The PDK used here is IHP SG13G2 with a modified .lib file: the timing, capacitance and power values were changed, while the .lef, .gds and wire RC files are unchanged. All results below are for the modified .lib, and differ from what the original PDK gives.

[src/rtl/goertzel_bin_scheduler.sv]
// Frame sequencer that shares one Goertzel loop engine and post-process unit across
// the enabled frequency bins, one pass per ADC bank swap.
module goertzel_bin_scheduler #(
   parameter int NUM_BINS = 4,
   parameter int BIN_BITS = 2,
   parameter int D_W      = 16,
   parameter int TIMEOUT  = 1023,
   parameter int TO_W     = 10
) (
   input  logic                sys_clk,
   input  logic                rst,
   input  logic                bank_switch,
   input  logic [NUM_BINS-1:0] bin_mask,
   output logic [BIN_BITS-1:0] coef_addr,
   input  logic [D_W-1:0]      coef_sin,
   input  logic [D_W-1:0]      coef_cos,
   input  logic [D_W-1:0]      coef_inv_cos,
   output logic                eng_start,
   output logic [D_W-1:0]      eng_coeff,
   input  logic                eng_done,
   output logic                pp_en,
   output logic                pp_start,
   output logic [D_W-1:0]      pp_sin,
   output logic [D_W-1:0]      pp_inv_cos,
   input  logic                pp_done,
   input  logic [D_W-1:0]      pp_mag,
   output logic                res_valid,
   output logic [BIN_BITS-1:0] res_bin,
   output logic [D_W-1:0]      res_mag,
   output logic                frame_done,
   output logic                busy,
   output logic                overrun,
   output logic                timeout_err,
   input  logic                err_clr,
   output logic [3:0]          state_dbg
);

   // Handshake rule: eng_start/pp_start are single-cycle requests; eng_done/pp_done are
   // single-cycle completions honoured only in WAIT_LOOP/WAIT_PP, and res_valid qualifies
   // res_bin/res_mag for exactly one cycle with no backpressure.

   localparam int BW = BIN_BITS + 1;
   localparam logic [BW-1:0]   LAST_BIN = BW'(NUM_BINS);
   localparam logic [TO_W-1:0] TO_LIMIT = TO_W'(TIMEOUT);

   typedef enum logic [3:0] {
      IDLE      = 4'd0,
      SCAN      = 4'd1,
      FETCH     = 4'd2,
      LOAD      = 4'd3,
      RUN       = 4'd4,
      WAIT_LOOP = 4'd5,
      POST      = 4'd6,
      WAIT_PP   = 4'd7,
      EMIT      = 4'd8,
      FIN       = 4'd9
   } state_t;

   state_t              state_q, state_d;
   logic [1:0]          sync_q;
   logic                swap_evt;
   logic [NUM_BINS-1:0] mask_q;
   logic [BW-1:0]       bin_q;
   logic [BIN_BITS-1:0] bin_idx;
   logic [BIN_BITS-1:0] addr_q;
   logic [D_W-1:0]      sin_q, cos_q, inv_q;
   logic [TO_W-1:0]     to_cnt_q;
   logic [BIN_BITS-1:0] res_bin_q;
   logic [D_W-1:0]      res_mag_q;
   logic                overrun_q, timeout_q;

   logic mask_load, bin_clr, bin_inc, addr_load, coef_load;
   logic cnt_clr, cnt_inc, res_load, to_set;

   // Any change of the synchronised level is a swap, whichever way it went.
   assign swap_evt = sync_q[1] ^ sync_q[0];
   assign bin_idx  = bin_q[BIN_BITS-1:0];

   always_ff @(posedge sys_clk) begin
      if (rst) begin
         sync_q <= 2'b00;
      end else begin
         sync_q <= {sync_q[0], bank_switch};
      end
   end

   always_ff @(posedge sys_clk) begin
      if (rst) begin
         state_q <= IDLE;
      end else begin
         state_q <= state_d;
      end
   end

   always_comb begin
      state_d   = state_q;
      mask_load = 1'b0;
      bin_clr   = 1'b0;
      bin_inc   = 1'b0;
      addr_load = 1'b0;
      coef_load = 1'b0;
      cnt_clr   = 1'b0;
      cnt_inc   = 1'b0;
      res_load  = 1'b0;
      to_set    = 1'b0;
      case (state_q)
         IDLE: begin
            if (swap_evt) begin
               mask_load = 1'b1;
               bin_clr   = 1'b1;
               state_d   = SCAN;
            end
         end
         SCAN: begin
            if (bin_q == LAST_BIN) begin
               state_d = FIN;
            end else if (!mask_q[bin_idx]) begin
               bin_inc = 1'b1;
            end else begin
               addr_load = 1'b1;
               state_d   = FETCH;
            end
         end
         FETCH: state_d = LOAD;
         LOAD: begin
            coef_load = 1'b1;
            state_d   = RUN;
         end
         RUN: begin
            cnt_clr = 1'b1;
            state_d = WAIT_LOOP;
         end
         WAIT_LOOP: begin
            if (eng_done) begin
               state_d = POST;
            end else if (to_cnt_q == TO_LIMIT) begin
               to_set  = 1'b1;
               state_d = FIN;
            end else begin
               cnt_inc = 1'b1;
            end
         end
         POST: begin
            cnt_clr = 1'b1;
            state_d = WAIT_PP;
         end
         WAIT_PP: begin
            if (pp_done) begin
               res_load = 1'b1;
               state_d  = EMIT;
            end else if (to_cnt_q == TO_LIMIT) begin
               to_set  = 1'b1;
               state_d = FIN;
            end else begin
               cnt_inc = 1'b1;
            end
         end
         EMIT: begin
            bin_inc = 1'b1;
            state_d = SCAN;
         end
         FIN:     state_d = IDLE;
         default: state_d = IDLE;
      endcase
   end

   always_ff @(posedge sys_clk) begin
      if (rst) begin
         mask_q <= '0;
         bin_q  <= '0;
         addr_q <= '0;
      end else begin
         if (mask_load) mask_q <= bin_mask;
         if (bin_clr) begin
            bin_q <= '0;
         end else if (bin_inc) begin
            bin_q <= bin_q + BW'(1);
         end
         if (addr_load) addr_q <= bin_idx;
      end
   end

   // Coefficients stay in holding registers so the engines see stable operands for the whole bin.
   always_ff @(posedge sys_clk) begin
      if (rst) begin
         sin_q <= '0;
         cos_q <= '0;
         inv_q <= '0;
      end else if (coef_load) begin
         sin_q <= coef_sin;
         cos_q <= coef_cos;
         inv_q <= coef_inv_cos;
      end
   end

   always_ff @(posedge sys_clk) begin
      if (rst) begin
         to_cnt_q <= '0;
      end else if (cnt_clr) begin
         to_cnt_q <= '0;
      end else if (cnt_inc) begin
         to_cnt_q <= to_cnt_q + TO_W'(1);
      end
   end

   always_ff @(posedge sys_clk) begin
      if (rst) begin
         res_bin_q <= '0;
         res_mag_q <= '0;
      end else if (res_load) begin
         res_bin_q <= addr_q;
         res_mag_q <= pp_mag;
      end
   end

   // Sticky flags: a new error in the same cycle as err_clr keeps the flag set.
   always_ff @(posedge sys_clk) begin
      if (rst) begin
         overrun_q <= 1'b0;
         timeout_q <= 1'b0;
      end else begin
         if (swap_evt && (state_q != IDLE)) begin
            overrun_q <= 1'b1;
         end else if (err_clr) begin
            overrun_q <= 1'b0;
         end
         if (to_set) begin
            timeout_q <= 1'b1;
         end else if (err_clr) begin
            timeout_q <= 1'b0;
         end
      end
   end

   assign coef_addr   = addr_q;
   assign eng_start   = (state_q == RUN);
   assign eng_coeff   = {cos_q[D_W-2:0], 1'b0};
   assign pp_en       = (state_q == RUN) || (state_q == WAIT_LOOP) ||
                        (state_q == POST) || (state_q == WAIT_PP);
   assign pp_start    = (state_q == POST);
   assign pp_sin      = sin_q;
   assign pp_inv_cos  = inv_q;
   assign res_valid   = (state_q == EMIT);
   assign res_bin     = res_bin_q;
   assign res_mag     = res_mag_q;
   assign frame_done  = (state_q == FIN);
   assign busy        = (state_q != IDLE);
   assign overrun     = overrun_q;
   assign timeout_err = timeout_q;
   assign state_dbg   = state_q;

endmodule

[config.mk]
export PLATFORM = ihp-sg13g2
export DESIGN_NAME = goertzel_bin_scheduler
export DESIGN_NICKNAME = d
export VERILOG_FILES = /design/src/rtl/goertzel_bin_scheduler.sv
export SDC_FILE = /design/constraint.sdc
export NUM_CORES = 1
export LEC_CHECK = 0
export ABC_CLOCK_PERIOD_IN_PS = 1530
export BUFFER_PORTS_ARGS = -buffer_cell sg13g2_buf_2
export CAP_MARGIN = 20
export CORE_MARGIN = 25
export CORE_UTILIZATION = 40
export CTS_CLUSTER_SIZE = 5
export DETAILED_ROUTE_END_ITERATION = 10
export GPL_TIMING_DRIVEN = 1
export LIB_FILES = /design/modified/sg13g2_stdcell_typ_1p20V_25C.lib
export PLACE_DENSITY = 0.66
export SYNTH_ARGS = -nofsm -noshare
export SYNTH_HDL_FRONTEND = slang
export SYNTH_SLANG_ARGS = --single-unit
[constraint.sdc]
create_clock -name sys_clk -period 1.53 [get_ports sys_clk]
set_clock_uncertainty 0.15 [all_clocks]
set_input_delay 0 -clock sys_clk [delete_from_list [all_inputs] [get_ports sys_clk]]
set_output_delay 0 -clock sys_clk [all_outputs]
set_load 0.05 [all_outputs]
[ihp-sg13g2_excerpts/config.mk]
# Excerpt of ihp-sg13g2/config.mk
# A value set with ?= is a default, which the design's own settings replace.
export DONT_USE_CELLS += \
sg13g2_lgcp_1 \
sg13g2_sighold \
sg13g2_slgcp_1 \
sg13g2_dfrbp_2
export CORE_MARGIN ?= 17.5
export PLACE_DENSITY ?= 0.65
export MIN_ROUTING_LAYER    ?= Metal2
export MAX_ROUTING_LAYER    ?= Metal5
[ihp-sg13g2_excerpts/tech.lef]
# Excerpt of ihp-sg13g2/lef/sg13g2_tech.lef
LAYER Metal1
  TYPE ROUTING ;
  DIRECTION HORIZONTAL ;
  PITCH 0.42 ;
  WIDTH 0.16 ;
END Metal1
LAYER Metal2
  TYPE ROUTING ;
  DIRECTION VERTICAL ;
  PITCH 0.48 ;
  WIDTH 0.20 ;
END Metal2
LAYER Metal3
  TYPE ROUTING ;
  DIRECTION HORIZONTAL ;
  PITCH 0.42 ;
  WIDTH 0.20 ;
END Metal3
LAYER Metal4
  TYPE ROUTING ;
  DIRECTION VERTICAL ;
  PITCH 0.48 ;
  WIDTH 0.20 ;
END Metal4
LAYER Metal5
  TYPE ROUTING ;
  DIRECTION HORIZONTAL ;
  PITCH 0.42 ;
  WIDTH 0.20 ;
END Metal5
# Excerpt of ihp-sg13g2/lef/sg13g2_stdcell.lef
SITE CoreSite
  CLASS CORE ;
  SIZE 0.48 BY 3.78 ;
END CoreSite
[ihp-sg13g2_excerpts/setRC.tcl]
# Excerpt of ihp-sg13g2/setRC.tcl
# Resistance in kohm and capacitance in pF, per um of wire. Final timing uses extracted values instead.
set_layer_rc -layer Metal2 -resistance 2.53519E-03 -capacitance 1.69121E-04
set_layer_rc -layer Metal3 -resistance 1.54329E-03 -capacitance 1.82832E-04
set_layer_rc -layer Metal4 -resistance 6.31424E-04 -capacitance 1.66454E-04
set_layer_rc -layer Metal5 -resistance 6.84051E-04 -capacitance 8.57431E-05
set_wire_rc -signal -resistance 2.07259E-03 -capacitance 1.73072E-04
set_wire_rc -clock -resistance 2.48603E-03 -capacitance 1.44812E-04
[ihp-sg13g2_excerpts/modified/cells.lib]
/* modified .lib (not the original values) */
/* Excerpt of the modified library that the flow read. It holds, for a selection of cell families,
   the type with the most instances after synthesis (run 1). It also covers part of the worst setup
   path after layout (run 1). Delay tables are given for some arcs of that path, cut to the rows and
   columns near its slews and loads. Further tables are examples, with their first few index points
   only. Everything else is left out. */
/* /design/modified/sg13g2_stdcell_typ_1p20V_25C.lib (modified) */
library (sg13g2_stdcell_typ_1p20V_25C) {
  delay_model : table_lookup;
  capacitive_load_unit (1,pf);
  leakage_power_unit : "1pW";
  time_unit : "1ns";
  voltage_unit : "1V";
  nom_voltage : 1.2;
  power_lut_template (POWER_7x7ds1) {
    variable_1 : input_transition_time;
    variable_2 : total_output_net_capacitance;
  }
  lu_table_template (TIMING_DELAY_7x7ds1) {
    variable_1 : input_net_transition;
    variable_2 : total_output_net_capacitance;
  }
  power_lut_template (passive_POWER_7x1ds1) {
    variable_1 : input_transition_time;
  }
  cell (sg13g2_a21oi_1) {
    area : 9.072;
    cell_leakage_power : 144.241;
    pin (Y) {
      direction : "output";
      function : "!((A1*A2)+B1)";
      timing () {
        related_pin : "A1";
        timing_sense : negative_unate;
        timing_type : combinational;
        cell_rise (TIMING_DELAY_7x7ds1) {
          index_1 ("0.0186, 0.0966");
          index_2 ("0.001, 0.0234");
          values ( \
            "0.0450338, 0.171555", \
            "0.0697419, 0.202716" \
          );
        }
      }
      internal_power () {
        related_pin : "B1";
        rise_power (POWER_7x7ds1) {
          index_1 ("0.0186, 0.0966, 0.174");
          index_2 ("0.001, 0.0234, 0.039");
          values ( \
            "0.00337331, 0.00404636, 0.00398427", \
            "0.0032839, 0.00367202, 0.00374426", \
            "0.00351554, 0.00355687, 0.00364637" \
          );
        }
      }
    }
    pin (A1) {
      direction : "input";
      capacitance : 0.00283308;
    }
    pin (A2) {
      direction : "input";
      capacitance : 0.00286652;
    }
    pin (B1) {
      direction : "input";
      capacitance : 0.00270559;
    }
  }
  cell (sg13g2_and2_1) {
    area : 9.072;
    cell_leakage_power : 240.818;
    pin (X) {
      direction : "output";
      function : "(A*B)";
      timing () {
        related_pin : "A";
        timing_sense : positive_unate;
        timing_type : combinational;
        cell_rise (TIMING_DELAY_7x7ds1) {
          index_1 ("0.0186, 0.0966, 0.174");
          index_2 ("0.0234, 0.039");
          values ( \
            "0.0851017, 0.112635", \
            "0.105994, 0.133479", \
            "0.119823, 0.14745" \
          );
        }
      }
    }
    pin (A) {
      direction : "input";
      capacitance : 0.00231373;
    }
    pin (B) {
      direction : "input";
      capacitance : 0.00230787;
    }
  }
  cell (sg13g2_buf_1) {
    area : 7.2576;
    cell_leakage_power : 206.293;
    pin (X) {
      direction : "output";
      function : "A";
    }
    pin (A) {
      direction : "input";
      capacitance : 0.00298767;
    }
  }
  cell (sg13g2_dfrbpq_1) {
    area : 48.9888;
    cell_leakage_power : 581.988;
    pin (Q) {
      direction : "output";
      function : "IQ";
    }
    pin (CLK) {
      direction : "input";
      capacitance : 0.00268659;
      internal_power () {
        rise_power (passive_POWER_7x1ds1) {
          index_1 ("0.0186, 0.0966, 0.174");
          values ( \
            "0.0110468, 0.0106605, 0.0106869" \
          );
        }
      }
    }
    pin (D) {
      direction : "input";
      capacitance : 0.00137703;
    }
    pin (RESET_B) {
      direction : "input";
      capacitance : 0.00493406;
    }
    ff (IQ,IQN) {
      clear : "RESET_B'";
      clocked_on : "CLK";
      next_state : "D";
    }
  }
  cell (sg13g2_dfrbpq_2) {
    area : 50.8032;
    pin (Q) {
      direction : "output";
      function : "IQ";
      timing () {
        related_pin : "CLK";
        timing_sense : non_unate;
        timing_type : rising_edge;
        cell_rise (TIMING_DELAY_7x7ds1) {
          index_1 ("0.0186, 0.0966, 0.174");
          index_2 ("0.001, 0.0468, 0.078");
          values ( \
            "0.164129, 0.23446, 0.277148", \
            "0.200927, 0.271249, 0.313905", \
            "0.226101, 0.296407, 0.339022" \
          );
        }
      }
    }
    pin (CLK) {
      direction : "input";
      capacitance : 0.00269569;
    }
    pin (D) {
      direction : "input";
      capacitance : 0.00138058;
    }
    pin (RESET_B) {
      direction : "input";
      capacitance : 0.0049768;
    }
    ff (IQ,IQN) {
      clear : "RESET_B'";
      clocked_on : "CLK";
      next_state : "D";
    }
  }
  cell (sg13g2_dlygate4sd3_1) {
    area : 16.3296;
    pin (X) {
      direction : "output";
      function : "A";
      timing () {
        related_pin : "A";
        timing_sense : positive_unate;
        timing_type : combinational;
        cell_rise (TIMING_DELAY_7x7ds1) {
          index_1 ("0.0186, 0.0966");
          index_2 ("0.001, 0.0234");
          values ( \
            "0.20013, 0.245314", \
            "0.223688, 0.268894" \
          );
        }
        cell_fall (TIMING_DELAY_7x7ds1) {
          index_1 ("0.0186, 0.0966");
          index_2 ("0.001, 0.0234, 0.039");
          values ( \
            "0.208179, 0.25349, 0.276385", \
            "0.233203, 0.2785, 0.301095" \
          );
        }
      }
    }
    pin (A) {
      direction : "input";
      capacitance : 0.00198231;
    }
  }
  cell (sg13g2_inv_1) {
    area : 5.4432;
    cell_leakage_power : 79.384;
    pin (Y) {
      direction : "output";
      function : "!(A)";
      timing () {
        related_pin : "A";
        timing_sense : negative_unate;
        timing_type : combinational;
        cell_rise (TIMING_DELAY_7x7ds1) {
          index_1 ("0.0186, 0.0966, 0.174");
          index_2 ("0.001, 0.0234, 0.039");
          values ( \
            "0.0199478, 0.08235, 0.124293", \
            "0.0386384, 0.123558, 0.167172", \
            "0.0479755, 0.156199, 0.2049" \
          );
        }
      }
    }
    pin (A) {
      direction : "input";
      capacitance : 0.00349829;
    }
  }
  cell (sg13g2_mux2_1) {
    area : 18.144;
    cell_leakage_power : 209.388;
    pin (X) {
      direction : "output";
      function : "(!S*A0)+(S*A1)";
      timing () {
        related_pin : "A0";
        timing_sense : positive_unate;
        timing_type : combinational;
        cell_rise (TIMING_DELAY_7x7ds1) {
          index_1 ("0.0186, 0.0966, 0.174");
          index_2 ("0.001, 0.0234");
          values ( \
            "0.0583219, 0.110455", \
            "0.0845385, 0.136917", \
            "0.102379, 0.155416" \
          );
        }
      }
    }
    pin (A0) {
      direction : "input";
      capacitance : 0.00378155;
    }
    pin (A1) {
      direction : "input";
      capacitance : 0.00392307;
    }
    pin (S) {
      direction : "input";
      capacitance : 0.00686842;
    }
  }
  cell (sg13g2_nand2_1) {
    area : 7.2576;
    cell_leakage_power : 73.9335;
    pin (Y) {
      direction : "output";
      function : "!(A*B)";
      timing () {
        related_pin : "B";
        timing_sense : negative_unate;
        timing_type : combinational;
        cell_fall (TIMING_DELAY_7x7ds1) {
          index_1 ("0.0186, 0.0966");
          index_2 ("0.001, 0.0234");
          values ( \
            "0.0192835, 0.0704963", \
            "0.0328319, 0.090783" \
          );
        }
      }
      internal_power () {
        related_pin : "B";
        rise_power (POWER_7x7ds1) {
          index_1 ("0.0186, 0.0966, 0.174");
          index_2 ("0.001, 0.0234, 0.039");
          values ( \
            "0.00326086, 0.00350749, 0.00346623", \
            "0.00300584, 0.00327993, 0.00328862", \
            "0.00320032, 0.00317684, 0.00323887" \
          );
        }
      }
    }
    pin (A) {
      direction : "input";
      capacitance : 0.00343426;
    }
    pin (B) {
      direction : "input";
      capacitance : 0.00354396;
    }
  }
  cell (sg13g2_nor2_1) {
    area : 7.2576;
    cell_leakage_power : 91.2159;
    pin (Y) {
      direction : "output";
      function : "!(A+B)";
      timing () {
        related_pin : "A";
        timing_sense : negative_unate;
        timing_type : combinational;
        cell_rise (TIMING_DELAY_7x7ds1) {
          index_1 ("0.0186, 0.0966");
          index_2 ("0.001, 0.0234");
          values ( \
            "0.0314609, 0.129688", \
            "0.049208, 0.15303" \
          );
        }
      }
    }
    pin (A) {
      direction : "input";
      capacitance : 0.00294946;
    }
    pin (B) {
      direction : "input";
      capacitance : 0.00283149;
    }
  }
  cell (sg13g2_o21ai_1) {
    area : 9.072;
    cell_leakage_power : 186.161;
    pin (Y) {
      direction : "output";
      function : "!((A1+A2)*B1)";
      timing () {
        related_pin : "A1";
        timing_sense : negative_unate;
        timing_type : combinational;
        cell_rise (TIMING_DELAY_7x7ds1) {
          index_1 ("0.0186, 0.0966, 0.174");
          index_2 ("0.001, 0.0234, 0.039");
          values ( \
            "0.0568153, 0.190083, 0.281336", \
            "0.0810461, 0.217627, 0.309121", \
            "0.0968014, 0.2412, 0.333029" \
          );
        }
      }
    }
    pin (A1) {
      direction : "input";
      capacitance : 0.00384357;
    }
    pin (A2) {
      direction : "input";
      capacitance : 0.00380828;
    }
    pin (B1) {
      direction : "input";
      capacitance : 0.00365898;
    }
  }
  cell (sg13g2_or4_1) {
    area : 14.5152;
    cell_leakage_power : 150.172;
    pin (X) {
      direction : "output";
      function : "(A+B+C+D)";
      timing () {
        related_pin : "A";
        timing_sense : positive_unate;
        timing_type : combinational;
        cell_rise (TIMING_DELAY_7x7ds1) {
          index_1 ("0.0186, 0.0966, 0.174");
          index_2 ("0.001, 0.0234");
          values ( \
            "0.0493115, 0.100149", \
            "0.0807599, 0.131486", \
            "0.102491, 0.154119" \
          );
        }
      }
    }
    pin (A) {
      direction : "input";
      capacitance : 0.00279488;
    }
    pin (B) {
      direction : "input";
      capacitance : 0.00269692;
    }
    pin (C) {
      direction : "input";
      capacitance : 0.00266154;
    }
    pin (D) {
      direction : "input";
      capacitance : 0.00257287;
    }
  }
  cell (sg13g2_tiehi) {
    area : 7.2576;
    cell_leakage_power : 94.0671;
    pin (L_HI) {
      direction : "output";
      function : "1";
    }
  }
  cell (sg13g2_xnor2_1) {
    area : 14.5152;
    cell_leakage_power : 241.511;
    pin (Y) {
      direction : "output";
      function : "!(A^B)";
      timing () {
        related_pin : "A";
        timing_sense : non_unate;
        timing_type : combinational;
        cell_rise (TIMING_DELAY_7x7ds1) {
          index_1 ("0.0186, 0.0966");
          index_2 ("0.001, 0.0234");
          values ( \
            "0.0331816, 0.113713", \
            "0.0499821, 0.133336" \
          );
        }
      }
    }
    pin (A) {
      direction : "input";
      capacitance : 0.0075332;
    }
    pin (B) {
      direction : "input";
      capacitance : 0.00681834;
    }
  }
}
(results with the modified .lib)
# --- The excerpt's cells in the synthesized netlist (run 1) ---
synth_cells_by_type:
  columns: ["cell", "n", "total_area_um2"]
  rows:
  - ["nand2_1", 141, 1023.3]
  - ["dfrbpq_1", 92, 4507.0]
  - ["a21oi_1", 70, 635.0]
  - ["buf_1", 22, 159.7]
  - ["nor2_1", 20, 145.2]
  - ["xnor2_1", 9, 130.6]
  - ["inv_1", 6, 32.7]
  - ["mux2_1", 4, 72.6]
  - ["and2_1", 4, 36.3]
  - ["o21ai_1", 4, 36.3]
  - ["or4_1", 2, 29.0]
  - ["tiehi", 1, 7.3]
  - ["other types (27)", 73, 803.7]
  - ["total", 448, 7618.6]

# --- Slew, load and delay along the final worst setup path (run 1) ---
# Extracted parasitics: loads include the wires, and delays are computed at the effective capacitance, not at the whole load.
layout_launch:
  kind: "register to register"
  launch_clock_arrival_ns: 0.2058
layout_arcs:
  columns: ["cell", "pins", "edge_in_out", "input_wire_delay_ns", "input_slew_ns", "output_load_pF", "cell_delay_ns", "out_arrival_ns"]
  rows:
  - ["dfrbpq_2", "CLK->Q", "rise->rise", 0.0000, 0.0200, 0.0364, 0.2186, 0.4244]
  - ["buf_1", "A->X", "rise->rise", 0.0006, 0.0825, 0.0287, 0.0914, 0.5164]
  - ["and2_1", "A->X", "rise->rise", 0.0002, 0.0713, 0.0237, 0.0997, 0.6162]
  - ["and3_1", "C->X", "rise->rise", 0.0002, 0.0660, 0.0264, 0.1288, 0.7452]
  - ["buf_2", "A->X", "rise->rise", 0.0005, 0.0744, 0.0438, 0.0860, 0.8317]
  - ["nand2_1", "B->Y", "rise->fall", 0.0003, 0.0571, 0.0038, 0.0327, 0.8647]
  - ["dlygate4sd3_1", "A->X", "fall->fall", 0.0000, 0.0201, 0.0108, 0.2284, 1.0931]
  - ["a21oi_1", "A1->Y", "fall->rise", 0.0002, 0.0347, 0.0075, 0.0871, 1.1803]
  - ["dlygate4sd3_1", "A->X", "rise->rise", 0.0001, 0.0884, 0.0027, 0.2246, 1.4050]
layout_capture:
  arrival_time_ns: 1.4051
  t_required_ns: 1.4747
  slack_ns: 0.0697

(results with the modified .lib)
==> results.json, run 1 <==
{
  "fin_cells": 913,
  "cp_common_cell": "dlygate4sd3_1",
  "hold_viol_final": 0,
  "yosys_most_used_dff": "dfrbpq_1",
  "period_needed_ns": 1.46,
  "die_x_um": 188,
  "cp.depth": 8,
  "core_area_um2": 18700,
  "fin_util": 0.713,
  "yosysUniqueCellTypes": 39,
  "ys_seq_area_frac": 0.592,
  "synthMuxAreaShare": 0.0145,
  "grt_max_degree": 17,
  "synth_comb_area_leader": "simple AND/OR/NAND/NOR gates",
  "antenna_left": 0,
  "rr_startpoint": "state_dbg[1]$_SDFFE_PP0P_",
  "synth.avg_cell_area_um2": 17.0,
  "avgViaCountPerCell": 5.22,
  "violations": "max-fanout violations",
  "setup-tns-final_ns": 0,
  "synth_area_leaders": "dfrbpq_1 (59%), nand2_1 (13%), a21oi_1 (8.3%), buf_1 (2.1%), nor2_1 (1.9%)",
  "synth_compound_area_frac": 0.0962,
  "yosysWarnings": 1,
  "drt-wirelength-per-cell_um": 26.5,
  "row_count": 36,
  "cts.sinks": 92,
  "yosys.area.top_type": "dfrbpq_1",
  "first_iter_violations": 382,
  "max_freq_mhz": 685,
  "cp-startpoint": "state_dbg[1]$_SDFFE_PP0P_",
  "initial_core_util": 0.408,
  "setup_viol": 0,
  "rr_worst_depth": 8,
  "cts_setup_buffers": 0,
  "via_count": 4762,
  "crit_required_ns": 1.47,
  "die_area_um2": 35300,
  "cts_root_buffer": "buf_4",
  "rsz0062_at_grt": "no",
  "synthCells": 448,
  "endpoint": "res_mag[4]$_SDFFE_PP0P_",
  "io-pin-count": 154,
  "worstPathArrival_ns": 1.41,
  "crit_path_top_delay_cell": "dlygate4sd3_1",
  "yosysTopAreaCellShare": 0.592,
  "r2r_setup_slack_ns": 0.07,
  "drv_fanout": 1,
  "path_clk_slew_ns": 0.02,
  "syn-cell-area_um2": 7620,
  "drc_errors": 0,
  "reg2reg_to": "res_mag[4]$_SDFFE_PP0P_",
  "antennaDiodeCount": 0,
  "cp.buffers_inverters": 4,
  "dp.cells": 695,
  "grt_pass1_wl_um": 32500,
  "worstPathCellList": "buf_1, and2_1, and3_1, buf_2, nand2_1, dlygate4sd3_1, a21oi_1, dlygate4sd3_1",
  "startpoint_type": "flop",
  "grtUsageTotal": 0.0813,
  "layout.nets": 985,
  "grt_pass1_vias": 4537,
  "max-slew-margin-rel": 0.910,
  "min_path_type": "primary input to flop",
  "power_density_nw_per_um2": 494,
  "place_hpwl_um": 14200,
  "slew_violations": 0,
  "cap_viol_max_count": 0,
  "grt_overflow": 0,
  "ir_drop_mv": 7.61,
  "cts_tree": "built",
  "end_kind": "flop",
  "drive_gt1_frac": 0.198,
  "totalWireLength_um": 24100,
  "portBuffers": 151,
  "post-synth-top-count-cell": "nand2_1",
  "critical_path_class": "flop to flop",
  "numCtsBuffers": 17,
  "stdcell_area_um2": 13300,
  "routabilityCongestion": 0.583,
  "dr.pass1.iters": 4,
  "ys_ff_latch": 92,
  "place_area_um2": 9670,
  "p_total_mw": 6.58,
  "htreeDepth": 4,
  "path_max_fanout": 8,
  "synth-xor-area-share": 0.0191,
  "taps": 0,
  "antenna_found_initial": 0,
  "finalCritPeriodShare": 0.954,
  "status": "finished with violations",
  "areaGrowthSynthToFinish_pct": 74.8,
  "clk_path_buf_depth": 2,
  "synthSimpleGateAreaFrac": 0.239,
  "max_stage_delay_ns": 0.23,
  "critical_path.top_delay_family": "buffers and inverters",
  "insertion_delay_ns": 0.21,
  "die_h_um": 188,
  "tightest_slew_ns": 0.226,
  "synth_common_cells": "nand2_1 (141), dfrbpq_1 (92), a21oi_1 (70)",
  "leakage_nw": 735
}
worst min-delay path by stage:
| stage | depth (start not counted) | slack [ns] | to | from |
|---|---|---|---|---|
| floorplan | 1 | -0.08 | sync_q[0]$_SDFF_PP0_ | bank_switch |
| global placement | 2 | -0.04 | sync_q[0]$_SDFF_PP0_ | bank_switch |
| detailed placement | 2 | -0.04 | sync_q[0]$_SDFF_PP0_ | bank_switch |
| CTS | 3 | -0.23 | res_mag[9]$_SDFFE_PP0P_ | pp_mag[9] |
| global route | 4 | 0.0004 | pp_sin[1]$_SDFFE_PP0P_ | coef_sin[1] |
| finish | 4 | 0.001 | pp_sin[1]$_SDFFE_PP0P_ | coef_sin[1] |
metrics by stage:
stage          setup slack [ns]  hold slack [ns]
2_1_floorplan             0.241          -0.0752
3_3_place_gp              0.400          -0.0389
3_5_place_dp              0.374          -0.0369
4_1_cts                  0.0530           -0.235
5_1_grt               0.0000319         0.000388
6_report                 0.0697          0.00148
tightest hold or removal path: cells and delay by family:
family,cells,cell delay (ns)
AO/OA/AOI/OAI,1,0.05
buffers and inverters,2,0.26
AND/OR/NAND/NOR,1,0.02
state kept, by name, indices dropped and copies added, names as in the netlist, 2 cells and up:
register / flops
state_dbg: 4
pp_sin: 16
pp_inv_cos: 16
mask_q: 4
bin_q: 3
coef_addr: 2
res_bin: 2
to_cnt_q: 10
sync_q: 2
res_mag: 16
cos_q: 15
layout make-up:
class	count	area [µm²]
Fill cell	816	5360
Timing Repair Buffer	382	4840
Sequential cell	92	4510
Multi-Input combinational cell	317	2810
Tie cell	93	675
Clock buffer	21	421
Inverter	8	61.7
what timing repair did:
| action | CTS | global route |
|---|---|---|
| gates resized for setup | 0 | 3 |
| hold buffers | 146 | 51 |
| endpoints found under the hold margin | 88 | 41 |
| endpoints found under the setup margin | 0 | 9 |
power by group:
group,switching [mW],internal [mW]
registers,0.0784,3.40
clock network,0.653,1.19
logic,0.502,0.747
layout by cell type, fill, tap and decap left out, drive strengths merged, types with 3 or more instances in the layout:
cell type    Yosys  final
nor3            14     14
a21oi           71     71
nand3            4      4
dlygate4sd3      0    197
dfrbpq          92     92
inv              8      8
nor4             6      6
nand2b           9      9
nor2b            8      8
mux2             4      4
nor2            21     21
nand2          142    142
buf             29    206
o21ai            4      4
and2             4      4
xnor2            9      9
a22oi            3      3
tiehi            1     92
nand4            4      4
per-layer routing:
layer / global-route usage / up-vias / wire length (µm)
Metal1: - / 2390 / -
Metal2: 0.221 / 2249 / 14000
Metal3: 0.114 / 123 / 9290
Metal4: 0.00285 / 0 / 870
Metal5: 0 / - / 0
cell families (layout without fill, tap and decap cells):
kind of cell,count (synthesis),after routing
flip-flops,92,92
AO/OA/AOI/OAI,79,79
multiplexers,5,5
buffers and inverters,37,411
AND/OR/NAND/NOR,223,223
other,2,93
XOR/XNOR,10,10
(Power assumes the default switching activity.)
==> run 2, diff against run 1 <==
--- a/config.mk
+++ b/config.mk
@@ -9,12 +9,12 @@
 export BUFFER_PORTS_ARGS = -buffer_cell sg13g2_buf_2
 export CAP_MARGIN = 20
 export CORE_MARGIN = 25
-export CORE_UTILIZATION = 40
+export CORE_UTILIZATION = 55
 export CTS_CLUSTER_SIZE = 5
 export DETAILED_ROUTE_END_ITERATION = 10
 export GPL_TIMING_DRIVEN = 1
 export LIB_FILES = /design/modified/sg13g2_stdcell_typ_1p20V_25C.lib
-export PLACE_DENSITY = 0.66
+export PLACE_DENSITY = 0.87
 export SYNTH_ARGS = -nofsm -noshare
 export SYNTH_HDL_FRONTEND = slang
 export SYNTH_SLANG_ARGS = --single-unit
(results with the modified .lib)
==> run 2 against run 1 <==
The flow finishes with violations (max-fanout violations, negative setup slack). Register-to-register slack worse by 0.11 ns. Core utilization is 26 points higher. Via count increased by 26%. Sequential share of layout area increased by 1.2 points. Die area fell by 20%. Clock power grew 6%. Highest routed layer is now Metal5.
==> results.json, run 2 (synthesized netlist as in run 1, its figures left out) <==
{
  "insertion_delay_ns": 0.21,
  "grt_pass1_wl_um": 43200,
  "status": "finished with violations",
  "setup_viol": 2,
  "hold_viol_final": 0,
  "cts_tree": "built",
  "cts_setup_buffers": 0,
  "hold_path_startpoint": "coef_inv_cos[3]",
  "antenna_found_initial": 0,
  "die_h_um": 168,
  "clk_path_buf_depth": 2,
  "worstPathArrival_ns": 1.51,
  "power_density_nw_per_um2": 534,
  "taps": 0,
  "drive_gt1_frac": 0.208,
  "power.share.combinational": 0.204,
  "clkPwrFrac": 0.287,
  "portBuffers": 151,
  "r2r_setup_slack_ns": -0.04,
  "core_area_um2": 13300,
  "crit_required_ns": 1.47,
  "switching_share": 0.223,
  "die_x_um": 168,
  "holdPathStages": 4,
  "rr_worst_depth": 8,
  "critical_path_class": "flop to flop",
  "dp.cells": 695,
  "first_iter_violations": 928,
  "antennaDiodeCount": 0,
  "layout.nets": 958,
  "numCtsBuffers": 17,
  "cts.sinks": 92,
  "holdPathEnd": "pp_inv_cos[3]$_SDFFE_PP0P_",
  "leakage_nw": 306,
  "path_max_fanout": 7,
  "wl_metal2_um": 16100,
  "grt_max_degree": 17,
  "reg2reg_to": "res_mag[14]$_SDFFE_PP0P_",
  "min_path_type": "primary input to flop",
  "drt-wirelength-per-cell_um": 40.4,
  "startpoint_type": "flop",
  "die_area_um2": 28100,
  "violations": "max-fanout violations, negative setup slack",
  "final_cell_mix": "dlygate4sd3_1 (170), buf_2 (153), nand2_1 (141)",
  "grt_overflow": 0,
  "tightest_slew_ns": 0.269,
  "whs_ns": 0.00230,
  "max_stage_delay_ns": 0.24,
  "ir_drop_mv": 16.5,
  "route.metal4.wl_um": 7590,
  "totalWireLength_um": 35800,
  "grtUsageTotal": 0.141,
  "fin_cells": 886,
  "seq_power_share": 0.509,
  "drc_errors": 0,
  "end_kind": "flop",
  "cts_root_buffer": "buf_4",
  "worstPathCellList": "buf_1, and2_1, and3_2, buf_1, nand2_1, dlygate4sd3_1, a21oi_1, dlygate4sd3_1",
  "via_count": 6009,
  "routabilityCongestion": 0.596,
  "io-pin-count": 154,
  "avgViaCountPerCell": 6.78,
  "p_int_mw": 5.35,
  "p_total_mw": 6.88,
  "finalCritPeriodShare": 1.03,
  "p_sw_mw": 1.53,
  "path_clk_slew_ns": 0.02,
  "fin_util": 0.969,
  "final_common_cell": "dlygate4sd3_1",
  "grt_pass1_vias": 5213,
  "rr_startpoint": "state_dbg[0]$_SDFFE_PP0P_",
  "setup_slack_ns": -0.0409,
  "cap_viol_max_count": 0,
  "dr.pass1.iters": 5,
  "row_count": 30,
  "antenna_left": 0,
  "max-slew-margin-rel": 0.893,
  "areaGrowthSynthToFinish_pct": 69.0,
  "initial_core_util": 0.574,
  "drv_fanout": 1,
  "period_needed_ns": 1.57,
  "htreeDepth": 4,
  "wl_metal3_um": 12000,
  "max_freq_mhz": 637,
  "crit_path_top_delay_cell": "dlygate4sd3_1",
  "place_hpwl_um": 14600,
  "slew_violations": 0
}
[run 2: final cells by class]
| class | count | area, µm² |
|---|---|---|
| Multi-Input combinational cell | 317 | 2810 |
| Inverter | 8 | 61.7 |
| Clock buffer | 21 | 421 |
| Sequential cell | 92 | 4510 |
| Fill cell | 147 | 406 |
| Timing Repair Buffer | 355 | 4400 |
| Tie cell | 93 | 675 |
[run 2: worst max-delay path by stage]
stage	cells after the start	end	slack, ns	from
floorplan	4	bin_q[0]$_SDFFE_PP0P_	0.24	state_dbg[3]$_SDFFE_PP0P_
global placement	7	pp_inv_cos[13]$_SDFFE_PP0P_	0.40	state_dbg[0]$_SDFFE_PP0P_
detailed placement	7	pp_sin[15]$_SDFFE_PP0P_	0.32	state_dbg[0]$_SDFFE_PP0P_
CTS	8	res_mag[4]$_SDFFE_PP0P_	0.03	state_dbg[1]$_SDFFE_PP0P_
global route	7	state_dbg[1]$_SDFFE_PP0P_	-0.06	to_cnt_q[0]$_SDFFE_PP0P_
finish	8	res_mag[14]$_SDFFE_PP0P_	-0.04	state_dbg[0]$_SDFFE_PP0P_
[run 2: power groups by stage]
stage / clock [mW] / combinational, mW / sequential [mW]
after floorplan: 0 / 0.508 / 3.58
after global placement: 0 / 0.847 / 3.49
after detailed placement: 0 / 0.866 / 3.49
after CTS: 1.86 / 1.13 / 3.47
after global routing: 2.04 / 1.44 / 3.51
final: 1.97 / 1.40 / 3.51
[run 2: timing repair]
item,in CTS,in global routing
resized for setup,0,7
hold endpoints to repair,89,30
hold buffers,144,26
endpoints found under the setup margin,0,5
[run 2: layer usage]
metal   up-vias  share of wire  global-route usage
Metal5        -         0.0030                   0
Metal4       33           0.21              0.0415
Metal3      806           0.34               0.167
Metal2     2838           0.45               0.386
Metal1     2332              -                   -
[run 2: critical path, delay by kind of cell, from the launching register on]
family                 cells  cell delay, ns
buffers and inverters      4            0.69
flip-flops                 1            0.21
AND/OR/NAND/NOR            3            0.32
AO/OA/AOI/OAI              1            0.09
[run 2: per-stage QoR]
| step | cell area (µm²) | setup WS, ns | TNS (ns) |
|---|---|---|---|
| 6_report | 12900 | -0.0409 | -0.0753 |
| 5_1_grt | 12900 | -0.0626 | -0.204 |
| 4_1_cts | 12400 | 0.0283 | 0 |
| 3_5_place_dp | 9670 | 0.319 | 0 |
| 3_3_place_gp | 9670 | 0.403 | 0 |
| 2_1_floorplan | 8280 | 0.241 | 0 |
==> run 3, diff against run 2 <==
--- a/config.mk
+++ b/config.mk
@@ -5,16 +5,17 @@
 export SDC_FILE = /design/constraint.sdc
 export NUM_CORES = 1
 export LEC_CHECK = 0
-export ABC_CLOCK_PERIOD_IN_PS = 1530
+export ABC_CLOCK_PERIOD_IN_PS = 1750
 export BUFFER_PORTS_ARGS = -buffer_cell sg13g2_buf_2
 export CAP_MARGIN = 20
 export CORE_MARGIN = 25
-export CORE_UTILIZATION = 55
+export CORE_UTILIZATION = 51
 export CTS_CLUSTER_SIZE = 5
 export DETAILED_ROUTE_END_ITERATION = 10
 export GPL_TIMING_DRIVEN = 1
+export HOLD_SLACK_MARGIN = 0.02
 export LIB_FILES = /design/modified/sg13g2_stdcell_typ_1p20V_25C.lib
-export PLACE_DENSITY = 0.87
+export PLACE_DENSITY = 0.82
 export SYNTH_ARGS = -nofsm -noshare
 export SYNTH_HDL_FRONTEND = slang
 export SYNTH_SLANG_ARGS = --single-unit
==> constraint.sdc (replaced) <==
create_clock -name sys_clk -period 1.75 [get_ports sys_clk]
set_clock_uncertainty 0.15 [all_clocks]
set_input_delay 0 -clock sys_clk [delete_from_list [all_inputs] [get_ports sys_clk]]
set_output_delay 0 -clock sys_clk [all_outputs]
set_load 0.05 [all_outputs]
(results with the modified .lib)
==> run 3 against run 2 <==
The run ends with max-fanout violations unresolved. Setup slack improved by 0.18 ns. Register-to-register slack improved by 0.18 ns. Critical path depth unchanged. Via count decreased by 10%. Critical endpoint is now res_mag[13]$_SDFFE_PP0P_. Core utilization decreased by 7.6 points. Hold slack improved by 0.054 ns. Largest power group unchanged. Critical path type unchanged. Combinational power decreased by 19%. First-iteration DRC count decreased by 43%. Total power decreased by 15%. Sequential power decreased by 13%.
==> results.json, run 3 (synthesized netlist as in run 1, its figures left out) <==
{
  "multi_input_area_um2": 2810,
  "seq_area_um2": 4510,
  "path_max_fanout": 8,
  "hold_path_startpoint": "bin_mask[3]",
  "wl_metal2_um": 15000,
  "power.share.combinational": 0.193,
  "drc_errors": 0,
  "setup_viol": 0,
  "grt_overflow": 0,
  "worstPathArrival_ns": 1.56,
  "startpoint_type": "flop",
  "taps": 0,
  "place_area_um2": 9660,
  "fin_cells": 876,
  "finalCritPeriodShare": 0.923,
  "max-slew-margin-rel": 0.900,
  "endpoint": "res_mag[13]$_SDFFE_PP0P_",
  "final_common_cell": "dlygate4sd3_1",
  "fin_util": 0.893,
  "critical_path_class": "flop to flop",
  "hold_viol_final": 0,
  "totalWireLength_um": 30300,
  "crit_required_ns": 1.69,
  "htreeDepth": 4,
  "period_needed_ns": 1.62,
  "die_x_um": 172,
  "status": "finished with violations",
  "wl_metal3_um": 10600,
  "p_sw_mw": 1.19,
  "portBuffers": 151,
  "violations": "max-fanout violations",
  "numCtsBuffers": 17,
  "insertion_delay_ns": 0.21,
  "path_clk_slew_ns": 0.02,
  "setup_slack_ns": 0.134,
  "cts_resized": 0,
  "core_area_um2": 14200,
  "grtUsageTotal": 0.121,
  "slew_violations": 0,
  "grt_max_degree": 17,
  "crit_path_top_delay_cell": "dfrbpq_1",
  "switching_share": 0.204,
  "grt_pass1_wl_um": 38800,
  "whs_ns": 0.0561,
  "leakage_nw": 369,
  "rsz0062_at_grt": "no",
  "fillers": 359,
  "route.metal4.wl_um": 4660,
  "areaGrowthSynthToFinish_pct": 66.8,
  "worstPathCellList": "buf_1, and2_1, and3_1, buf_1, nand2_1, dlygate4sd3_1, a21oi_1, dlygate4sd3_1",
  "antenna_left": 0,
  "seq_power_share": 0.521,
  "min_path_type": "primary input to flop",
  "setup-tns-final_ns": 0,
  "tightest_slew_ns": 0.252,
  "grt_pass1_vias": 4899,
  "drv_fanout": 1,
  "cts.sinks": 92,
  "stdcell_area_um2": 12700,
  "dp_slack_ns": 0.590,
  "die_area_um2": 29700,
  "power_density_nw_per_um2": 459,
  "io-pin-count": 154,
  "max_stage_delay_ns": 0.26,
  "drive_gt1_frac": 0.203,
  "cts_root_buffer": "buf_4",
  "end_kind": "flop",
  "row_count": 31,
  "holdPathStages": 4,
  "antenna_found_initial": 0,
  "cap_viol_max_count": 0,
  "initial_core_util": 0.535,
  "dp.cells": 694,
  "via_count": 5388,
  "clkPwrFrac": 0.285,
  "layout.nets": 948,
  "antennaDiodeCount": 0,
  "first_iter_violations": 525,
  "rr_worst_depth": 8,
  "final_cell_mix": "dlygate4sd3_1 (161), buf_2 (152), nand2_1 (141)",
  "drt-wirelength-per-cell_um": 34.6,
  "p_int_mw": 4.65,
  "cts_tree": "built",
  "rr_startpoint": "state_dbg[1]$_SDFFE_PP0P_",
  "dr.pass1.iters": 4,
  "r2r_setup_slack_ns": 0.13,
  "reg2reg_to": "res_mag[13]$_SDFFE_PP0P_",
  "routabilityCongestion": 0.559,
  "clk_path_buf_depth": 2,
  "cp-startpoint": "state_dbg[1]$_SDFFE_PP0P_",
  "max_freq_mhz": 619,
  "p_total_mw": 5.84,
  "place_hpwl_um": 14100,
  "die_h_um": 172,
  "ir_drop_mv": 27.4,
  "avgViaCountPerCell": 6.15
}
==> run 3: worst min path at each step <==
stage | end | slack [ns]
2_1_floorplan | sync_q[0]$_SDFF_PP0_ | -0.08
3_3_place_gp | sync_q[0]$_SDFF_PP0_ | -0.04
3_5_place_dp | sync_q[0]$_SDFF_PP0_ | -0.03
4_1_cts | pp_inv_cos[6]$_SDFFE_PP0P_ | -0.22
5_1_grt | mask_q[3]$_SDFFE_PP0P_ | 0.04
6_report | mask_q[3]$_SDFFE_PP0P_ | 0.06
==> run 3: power groups by stage <==
stage               clock (mW)  sequential, mW  combinational [mW]
finish                    1.67            3.04                1.13
global placement             0            3.05               0.744
detailed placement           0            3.05               0.758
floorplan                    0            3.13               0.444
CTS                       1.61            3.03               0.996
global route              1.74            3.05                1.17
==> run 3: layout make-up <==
| cell class | count | area share |
|---|---|---|
| Multi-Input combinational cell | 317 | 0.221 |
| Timing Repair Buffer | 345 | 0.334 |
| Tie cell | 93 | 0.0531 |
| Sequential cell | 92 | 0.355 |
| Inverter | 8 | 0.00485 |
| Clock buffer | 21 | 0.0331 |
==> run 3: routing by layer <==
metal   vias to the layer above  global-route usage  share of wire
Metal5                        -                   0         0.0022
Metal4                       15              0.0224           0.15
Metal3                      501               0.154           0.35
Metal2                     2554               0.332           0.49
Metal1                     2318                   -              -
==> run 3: what timing repair did <==
item,in CTS,in global routing
hold buffers,144,17
hold endpoints to repair,89,27
endpoints found under the setup margin,0,0
setup buffers,0,0
==> run 3: worst max-delay path, delay by kind of cell (launching register included) <==
family,cells,cell delay [ns]
AO/OA/AOI/OAI,1,0.09
buffers and inverters,4,0.69
flip-flops,1,0.26
AND/OR/NAND/NOR,3,0.32
